===== config.mk =====
export PLATFORM = asap7
export DESIGN_NAME = uart_tx
export DESIGN_NICKNAME = d
export VERILOG_FILES = /design/src/rtl/uart_pkg.sv /design/src/rtl/uart_tx_fifo.sv /design/src/rtl/uart_tx.sv
export SDC_FILE = /design/constraint.sdc
export NUM_CORES = 1
export LEC_CHECK = 0
export BUFFER_PORTS_ARGS = -buffer_cell BUFx2_ASAP7_75t_R
export CAP_MARGIN = 5
export CORE_MARGIN = 3
export CORE_UTILIZATION = 45
export CORNER = BC
export CTS_CLUSTER_DIAMETER = 25
export DETAILED_ROUTE_END_ITERATION = 6
export PLACE_DENSITY = 0.62
export SYNTH_ARGS = -nofsm -noshare
export SYNTH_HDL_FRONTEND = slang
export SYNTH_SLANG_ARGS = --single-unit

===== constraint.sdc =====
# times in ps, capacitances in fF
create_clock -name clk -period 250 [get_ports clk]
set_input_delay 50 -clock clk [delete_from_list [all_inputs] [get_ports clk]]
set_output_delay 50 -clock clk [all_outputs]
set_load 0.5 [all_outputs]

===== src/rtl/uart_pkg.sv =====
`default_nettype none
// ============================================================================
//  Module   : uart_pkg
//  Brief    : Shared UART definitions for the TX and RX paths:
//             frame state encoding, frame constants and the parity helper.
//  Revision : 1.0 - initial release
// ============================================================================
package uart_pkg;

   // Start + 8 data + parity + stop
   localparam int FRAME_BITS         = 11;
   localparam int DEFAULT_OVERSAMPLE = 16;
   // Widest payload the parity helper accepts; narrower data is zero-padded
   localparam int MAX_DATA_BITS      = 16;

   typedef enum logic [2:0] {
      IDLE   = 3'd0,
      START  = 3'd1,
      DATA   = 3'd2,
      PARITY = 3'd3,
      STOP   = 3'd4
   } uart_state_e;

   // Even parity is the XOR of the payload; odd parity inverts it.
   // Zero padding does not change the XOR.
   function automatic logic parity_bit(input logic [MAX_DATA_BITS-1:0] data,
                                       input logic                     odd);
      return (^data) ^ odd;
   endfunction

endpackage
`default_nettype wire


===== src/rtl/uart_tx_fifo.sv =====
`default_nettype none
// ============================================================================
//  Module   : uart_tx_fifo
//  Brief    : Small synchronous FIFO in front of the UART serialiser.
//             DEPTH must be a power of two so the pointers wrap naturally.
//             Push when full and pop when empty are ignored.
//  Revision : 1.0 - initial release
// ============================================================================
module uart_tx_fifo #(
   parameter int WIDTH = 8,
   parameter int DEPTH = 4
) (
   input  logic             clk,
   input  logic             rst_n,
   input  logic             push,
   input  logic [WIDTH-1:0] push_data,
   input  logic             pop,
   output logic [WIDTH-1:0] pop_data,
   output logic             full,
   output logic             empty
);

   localparam int PTR_W = (DEPTH > 1) ? $clog2(DEPTH) : 1;
   localparam logic [PTR_W:0] c_DEPTH = (PTR_W + 1)'(DEPTH);

   logic [WIDTH-1:0] r_mem [DEPTH];
   logic [PTR_W-1:0] r_wr_ptr;
   logic [PTR_W-1:0] r_rd_ptr;
   logic [PTR_W:0]   r_count;
   logic             w_push;
   logic             w_pop;

   assign w_push   = push && !full;
   assign w_pop    = pop && !empty;
   assign full     = (r_count == c_DEPTH);
   assign empty    = (r_count == '0);
   assign pop_data = r_mem[r_rd_ptr];

   // Storage needs no reset: the pointers alone define which entries are valid
   always_ff @(posedge clk) begin
      if (w_push) begin
         r_mem[r_wr_ptr] <= push_data;
      end
   end

   // Pointer and occupancy tracking; simultaneous push and pop leave count unchanged
   always_ff @(posedge clk or negedge rst_n) begin
      if (!rst_n) begin
         r_wr_ptr <= '0;
         r_rd_ptr <= '0;
         r_count  <= '0;
      end else begin
         if (w_push) begin
            r_wr_ptr <= r_wr_ptr + PTR_W'(1);
         end
         if (w_pop) begin
            r_rd_ptr <= r_rd_ptr + PTR_W'(1);
         end
         case ({w_push, w_pop})
            2'b10:   r_count <= r_count + (PTR_W + 1)'(1);
            2'b01:   r_count <= r_count - (PTR_W + 1)'(1);
            default: r_count <= r_count;
         endcase
      end
   end

endmodule
`default_nettype wire


===== src/rtl/uart_tx.sv =====
`default_nettype none
// ============================================================================
//  Module   : uart_tx
//  Brief    : UART transmitter. Serialises each byte as start, DATA_BITS data
//             bits LSB first, parity, stop. Every bit lasts OVERSAMPLE pulses
//             of the shared baud_tick enable.
//             Optional macro UART_TX_FIFO_EN adds a 4-entry input FIFO.
//  Revision : 1.0 - initial release
// ============================================================================
module uart_tx
   import uart_pkg::*;
#(
   parameter int DATA_BITS  = 8,
   parameter int OVERSAMPLE = DEFAULT_OVERSAMPLE,
   parameter bit PARITY_ODD = 1'b0
) (
   input  logic                 clk,
   input  logic                 rst_n,
   input  logic                 baud_tick,
   input  logic                 tx_valid,
   input  logic [DATA_BITS-1:0] tx_data,
   output logic                 tx_ready,
   output logic                 tx,
   output logic                 tx_busy,
   output logic                 tx_done
);

   localparam int TICK_W = (OVERSAMPLE > 1) ? $clog2(OVERSAMPLE) : 1;
   localparam int BIT_W  = (DATA_BITS > 1) ? $clog2(DATA_BITS) : 1;
   localparam logic [TICK_W-1:0] c_TICK_LAST = TICK_W'(OVERSAMPLE - 1);
   localparam logic [BIT_W-1:0]  c_BIT_LAST  = BIT_W'(DATA_BITS - 1);

   uart_state_e            r_state;
   logic [TICK_W-1:0]      r_tick_cnt;
   logic [BIT_W-1:0]       r_bit_cnt;
   logic [DATA_BITS-1:0]   r_shift;
   logic                   r_parity;
   logic                   r_tx;
   logic                   r_busy;
   logic                   r_done;

   logic                   w_load;
   logic [DATA_BITS-1:0]   w_load_data;
   logic                   w_bit_end;
   logic [DATA_BITS-1:0]   w_shift_next;
   logic [MAX_DATA_BITS-1:0] w_par_in;

`ifdef UART_TX_FIFO_EN
   logic                 w_fifo_full;
   logic                 w_fifo_empty;
   logic                 w_push;
   logic [DATA_BITS-1:0] w_fifo_head;

   // Source side only sees the FIFO; the serialiser drains it whenever idle
   assign w_push      = tx_valid && !w_fifo_full;
   assign tx_ready    = !w_fifo_full;
   assign w_load      = (r_state == IDLE) && !w_fifo_empty;
   assign w_load_data = w_fifo_head;

   uart_tx_fifo #(
      .WIDTH (DATA_BITS),
      .DEPTH (4)
   ) u_fifo (
      .clk       (clk),
      .rst_n     (rst_n),
      .push      (w_push),
      .push_data (tx_data),
      .pop       (w_load),
      .pop_data  (w_fifo_head),
      .full      (w_fifo_full),
      .empty     (w_fifo_empty)
   );
`else
   assign tx_ready    = (r_state == IDLE);
   assign w_load      = (r_state == IDLE) && tx_valid;
   assign w_load_data = tx_data;
`endif

   assign w_bit_end    = baud_tick && (r_tick_cnt == c_TICK_LAST);
   assign w_shift_next = r_shift >> 1;

   // Zero-pad the incoming byte to the width the parity helper expects
   always_comb begin
      w_par_in                = '0;
      w_par_in[DATA_BITS-1:0] = w_load_data;
   end

   assign tx      = r_tx;
   assign tx_busy = r_busy;
   assign tx_done = r_done;

   // Frame sequencer: bit timing, shifting and registered line outputs
   always_ff @(posedge clk or negedge rst_n) begin
      if (!rst_n) begin
         r_state    <= IDLE;
         r_tick_cnt <= '0;
         r_bit_cnt  <= '0;
         r_shift    <= '0;
         r_parity   <= 1'b0;
         r_tx       <= 1'b1;
         r_busy     <= 1'b0;
         r_done     <= 1'b0;
      end else begin
         r_done <= 1'b0;

         // Ticks only advance inside a frame; the counter restarts at every bit
         if (r_state != IDLE && baud_tick) begin
            r_tick_cnt <= w_bit_end ? '0 : r_tick_cnt + TICK_W'(1);
         end

         case (r_state)
            IDLE: begin
               if (w_load) begin
                  r_shift    <= w_load_data;
                  r_parity   <= parity_bit(w_par_in, PARITY_ODD);
                  r_tick_cnt <= '0;
                  r_bit_cnt  <= '0;
                  r_tx       <= 1'b0;
                  r_busy     <= 1'b1;
                  r_state    <= START;
               end
            end
            START: begin
               if (w_bit_end) begin
                  r_tx    <= r_shift[0];
                  r_state <= DATA;
               end
            end
            DATA: begin
               if (w_bit_end) begin
                  r_shift <= w_shift_next;
                  if (r_bit_cnt == c_BIT_LAST) begin
                     r_tx    <= r_parity;
                     r_state <= PARITY;
                  end else begin
                     r_bit_cnt <= r_bit_cnt + BIT_W'(1);
                     r_tx      <= w_shift_next[0];
                  end
               end
            end
            PARITY: begin
               if (w_bit_end) begin
                  r_tx    <= 1'b1;
                  r_state <= STOP;
               end
            end
            STOP: begin
               if (w_bit_end) begin
                  r_busy  <= 1'b0;
                  r_done  <= 1'b1;
                  r_state <= IDLE;
               end
            end
            default: begin
               r_tx    <= 1'b1;
               r_busy  <= 1'b0;
               r_state <= IDLE;
            end
         endcase
      end
   end

endmodule
`default_nettype wire

==> impl_metrics.csv, run 1 <==
group,metric,value,unit
worst_setup_path,crit_family,"flip-flops",
power,power.total,0.618,mW
logic_synthesis,synth_ff_type,"DFFASRHQNx1",
timing,setup_viol,0,
cts,cts_tree,"done",
cts,cts_root_buf,"BUFx2",
timing,worst_pin_slew,70.4,ps
die,num_rows,23,
die,die_x,12.6,um
logic_synthesis,ys_seq_area_frac,0.431,
route,drt-vias-per-instance,5.65,
route,wl,324,um
logic_synthesis,synth.top_cells.by_area,"DFFASRHQNx1 (43%), NAND2x1 (6.8%), OA21x2 (6.3%)",
finish,antenna_cells,0,
cts,postCtsHoldBufs,0,
logic_synthesis,ys_types,28,
route,drtIter0Drc,24,
timing,hold_viol_final,0,
timing,skew,2.97,ps
cts,ctsHtreeMaxLevel,1,
worst_setup_path,path_buf_inv,2,
grt,first_global_vias,1186,
route,first_pass_iters,4,
timing,finalCritPeriodShare,0.904,
cts,cts_buffers,3,
place,port_buffers,15,
grt,track_usage,0.0253,
worst_setup_path,critPathSlowestCell,"DFFASRHQNx1",
cts,cts_resized,0,
logic_synthesis,synth_commonest_cells,"DFFASRHQNx1 (22), NAND2x1 (15), INVx1 (13), NOR2x1 (13), OA21x2 (12)",
cts,postCtsSetupBuffers,0,
finish,fin_cells,216,
place,routabilityCongestion,0.482,
timing,tns,0,ps
logic_synthesis,ys_ff_latch,22,
worst_setup_path,cp_cell_sequence,"AND3x1 -> BUFx3 -> BUFx2",
grt,grt_pass1_wl,534,um
finish,syn_to_final_growth,14.9,%
logic_synthesis,synthCells,136,
die,die_y,12.6,um
grt,grt_start_max_net_pins,23,
worst_setup_path,start_kind,"flop",
logic_synthesis,yosysTopAreaCellShare,0.431,
run,cap_violations,0,
cts,clock_sinks,22,
power,power_leakage,10.9,nW
route,drc_errors,0,
timing,grt_setup_unrepaired,"false",
logic_synthesis,synth_area,19.3,sq um
route,ant_nets,0,
cts,clk_latency,35,ps
logic_synthesis,yosys_warnings,1,
place,dp.cells,213,
place,dpl.hpwl,260,um
worst_setup_path,critPathRequiredTime,200,ps
timing,slew_headroom,0.780,
worst_setup_path,critPathMaxFanout,11,
power,peakVddDrop,6260,uV
logic_synthesis,syn_avg_cell_area,0.142,sq um
worst_setup_path,worst-setup-path-type,"flop to output port",
cts,clk_path_buf_depth,2,
logic_synthesis,synth_async_sr_flop_share,1.00,
grt,grt_overflow_total,0,
die,dieArea,158,sq um
worst_setup_path,crit_path_end_kind,"output port",
die,initial_core_util,0.481,
power,powerDensity,27800,nW/um^2
route,routedWlPerCell,1.50,um
die,ios,16,
die,core-area,40.2,sq um
worst_setup_path,crit_arrival,176,ps
hold_path,hold_class,"input port to asynchronous set/reset pin",
timing,period_minus_slack,226,ps
route,vias,1221,
status,status,"complete, no violations",
cts,path_clk_slew,27,ps
timing,slew_violations,0,
timing,timing.fmax,4430,MHz
worst_setup_path,max_stage_delay,71,ps
logic_synthesis,yosysMostFrequentCell,"DFFASRHQNx1",
logic_synthesis,synth.largest_area_cell,"DFFASRHQNx1",
finish,layout-drive-gt1-share,0.312,
finish,final_nets,184,
sequential cells by signal (all words and copies together), names as in the netlist:
register / cells
r_parity: 1
r_shift: 8
r_tick_cnt: 4
tx: 1
r_bit_cnt: 3
tx_done: 1
r_state: 3
tx_busy: 1
report_power, final:
group | internal, mW | leakage (nW) | switching (mW)
Sequential | 0.215 | 2.58 | 0.0617
Combinational | 0.158 | 8.17 | 0.128
Clock | 0.0165 | 0.130 | 0.0391
Total | 0.389 | 10.9 | 0.228
cells by family after synthesis:
family | Yosys count | share of synthesized area
other | 1 | 0.00226
buffers and inverters | 23 | 0.0867
DFF | 22 | 0.431
and+or+nand+nor | 44 | 0.209
xor gates and xnor gates | 7 | 0.0580
AOI/OAI and AO/OA | 39 | 0.213
per-layer routing:
layer,wire length (um),global-route usage
M7,0,0
M6,0,0
M5,21,0.0142
M4,25,0.0132
M3,148,0.0431
M2,129,0.0544
per-stage QoR:
stage               utilization  area [sq um]  setup WS (ps)  hold slack (ps)
global route              0.553          22.2           17.7             21.5
floorplan                     -          20.3           57.6             24.2
finish                    0.553          22.2           24.1             21.3
global placement          0.547          22.0           41.5             38.4
CTS                       0.553          22.2           22.6             21.6
detailed placement        0.547          22.0           39.7             38.9
cell usage in the layout (no fill, tap or decap):
cell / synthesis / routed
AND2x2: 1 / 1
AOI22x1: 1 / 1
AO21x1: 11 / 11
NAND2x1: 15 / 15
XNOR2x2: 6 / 6
INVx1: 13 / 13
AO221x1: 1 / 1
AO32x1: 2 / 2
OR4x2: 1 / 1
OR3x4: 3 / 3
XOR2x2: 1 / 1
BUFx2: 3 / 18
INVx3: 1 / 1
OR4x1: 1 / 1
OR2x2: 2 / 2
NOR2x1: 13 / 13
OAI21x1: 4 / 4
OR3x1: 3 / 3
DFFASRHQNx1: 22 / 22
OA21x2: 12 / 12
TIEHIx1: 1 / 22
BUFx3: 3 / 4
OA211x2: 4 / 4
OR5x1: 1 / 1
AND3x1: 4 / 4
AOI21x1: 4 / 4
final timing paths:
check / start / to / slack (ps) / cells past startpoint
setup / recovery: r_state[2] / tx_ready / 24 / 3
hold / removal: rst_n / tx_done / 21 / 1
setup reg to reg: r_state[2] / r_shift[0] / 39 / 6
hold reg to reg: tx_busy / tx_busy / 39 / 1
max in group asynchronous: rst_n / tx / 195 / 1
min in group clk: tx_data[7] / r_shift[7] / 29 / 2
area by class of cell:
cell class,instances,area (sq um)
clock buffers,3,0.219
fillers,234,18.0
inverters,14,0.642
multi-input cells,90,9.29
flip-flops and latches,22,8.34
well taps,46,1.34
tie cells,22,0.962
repair buffers,19,1.44
Power figures use the tool's default switching activity.
==> run 2, diff against run 1 <==
CORE_MARGIN = 1.2   (was 3)
CORE_UTILIZATION = 35   (was 45)
PLACE_DENSITY = 0.5   (was 0.62)
==> run 2 against run 1 <==
Against the previous run: non-clock buffer count grew 1; routed wire length fell by 2.5%; total power is 0.34% higher; count of clock-buffer cells in the layout is the same; largest cell class unchanged; sequential power about the same; global-route usage grew 1.7 points; combinational power barely moved; setup slack better by 6.4 ps; cell area rose by 1.2%.
==> impl_metrics.csv, run 2 (same netlist as run 1, synthesis figures left out) <==
group,metric,value,unit
die,die_x,9.83,um
grt,grt_start_max_net_pins,23,
cts,postCtsSetupBuffers,0,
worst_setup_path,critPathMaxFanout,11,
cts,cts_tree,"done",
finish,largest_register,"r_shift",
grt,grt_overflow_total,0,
die,core-area,51.6,sq um
finish,syn_to_final_growth,16.3,%
cts,clock_sinks,22,
cts,clk_latency,35,ps
worst_setup_path,cp_cell_sequence,"AND3x1 -> BUFx3 -> BUFx2",
grt,track_usage,0.0426,
route,ant_nets,0,
worst_setup_path,worst-setup-path-type,"flop to output port",
grt,grt_pass1_wl,547,um
die,ios,16,
route,drtIter0Drc,9,
timing,grt_setup_unrepaired,"false",
place,placed_area,22.3,sq um
cts,cts_resized,0,
run,cap_violations,0,
worst_setup_path,crit_arrival,170,ps
route,first_pass_iters,2,
cts,ctsHtreeMaxLevel,1,
timing,hold_ws,21.2,ps
worst_setup_path,max_stage_delay,68,ps
finish,fill_cells,266,
cts,postCtsHoldBufs,0,
timing,skew,2.57,ps
worst_setup_path,crit_path_end_kind,"output port",
place,dpl_worst_slack,38.6,ps
finish,largest_reg_flops,8,
worst_setup_path,critPathRequiredTime,200,ps
die,num_rows,26,
status,status,"complete, no violations",
place,dpl.hpwl,235,um
finish,finish.instance_area,22.5,sq um
cts,cts_root_buf,"BUFx2",
worst_setup_path,r2r_slack,39,ps
worst_setup_path,start_kind,"flop",
timing,worst_pin_slew,75.6,ps
finish,layout-drive-gt1-share,0.316,
timing,setup_viol,0,
finish,final_cell_mix,"DFFASRHQNx1 (22), TIEHIx1 (22), BUFx2 (18)",
route,wl,316,um
worst_setup_path,critPathSlowestCell,"DFFASRHQNx1",
worst_setup_path,reg2reg_to,"r_shift[2]",
worst_setup_path,ff2ff_path_depth,6,
timing,period_minus_slack,220,ps
timing,tns,0,ps
die,dieArea,96.7,sq um
timing,finalCritPeriodShare,0.878,
finish,fin_cells,223,
route,routedWlPerCell,1.42,um
place,routabilityCongestion,0.490,
route,vias,1282,
timing,timing.fmax,4560,MHz
finish,final_nets,185,
finish,largestRegisters,"r_shift: 8 flops, r_tick_cnt: 4 flops",
hold_path,hold_class,"input port to asynchronous set/reset pin",
cts,path_clk_slew,26,ps
die,die_y,9.83,um
cts,clk_path_buf_depth,2,
place,port_buffers,15,
timing,finalWorstSetupSlack,30.5,ps
timing,hold_viol_final,0,
timing,slew_violations,0,
die,initial_core_util,0.375,
power,peakVddDrop,4210,uV
power,powerDensity,27500,nW/um^2
cts,cts_buffers,3,
worst_setup_path,path_buf_inv,2,
grt,first_global_vias,1244,
worst_setup_path,crit_family,"flip-flops",
power,power_leakage,11.0,nW
worst_setup_path,worstReg2RegStart,"r_state[0]",
route,drt-vias-per-instance,5.75,
route,drc_errors,0,
finish,antenna_cells,0,
timing,slew_headroom,0.764,
place,dp.cells,220,
-- run 2: cell count changes in the layout (fill, tap and decap cells not counted), sizes merged --
cell	delta
BUF	+1
-- run 2: worst max path at each step --
stage,start,to,slack [ps],depth (start not counted)
floorplan,baud_tick,r_shift[1],58,8
global placement,baud_tick,r_shift[4],41,7
detailed placement,baud_tick,r_shift[2],39,7
CTS,r_state[0],tx_ready,30,3
global route,r_state[0],tx_ready,25,3
finish,r_state[0],tx_ready,30,3
-- run 2: final cells by class --
cell class,instances,area [sq um],area share
tie cells,22,0.962,0.0428
clock buffers,3,0.219,0.00972
well taps,52,1.52,0.0674
inverters,14,0.642,0.0285
repair buffers,20,1.53,0.0680
flip-flops and latches,22,8.34,0.371
multi-input cells,90,9.29,0.413
-- run 2: layer usage --
layer / routed length [um] / part of all wire / GRT usage
M2: 136 / 0.43 / 0.0974
M6: 0 / 0 / 0
M7: 0 / 0 / 0
M5: 13 / 0.041 / 0.0172
M3: 147 / 0.47 / 0.0801
M4: 19 / 0.060 / 0.0136
-- run 2: through the flow --
step | power, mW | utilization
2_1_floorplan | 0.546 | -
3_3_place_gp | 0.565 | 0.432
3_5_place_dp | 0.568 | 0.432
4_1_cts | 0.624 | 0.436
5_1_grt | 0.647 | 0.436
6_report | 0.620 | 0.436
-- run 2: where the power goes --
| part | switching, mW | internal (mW) | total [mW] |
|---|---|---|---|
| clock network | 0.0395 | 0.0165 | 0.0560 |
| registers | 0.0602 | 0.215 | 0.275 |
| logic | 0.130 | 0.159 | 0.289 |
-- run 2: worst register-to-register path, delay by kind of cell (launching register included) --
kind,cells,stage delay [ps]
AOI/OAI and AO/OA,3,60
DFF,1,68
buffers and inverters,1,30
and+or+nand+nor,2,42
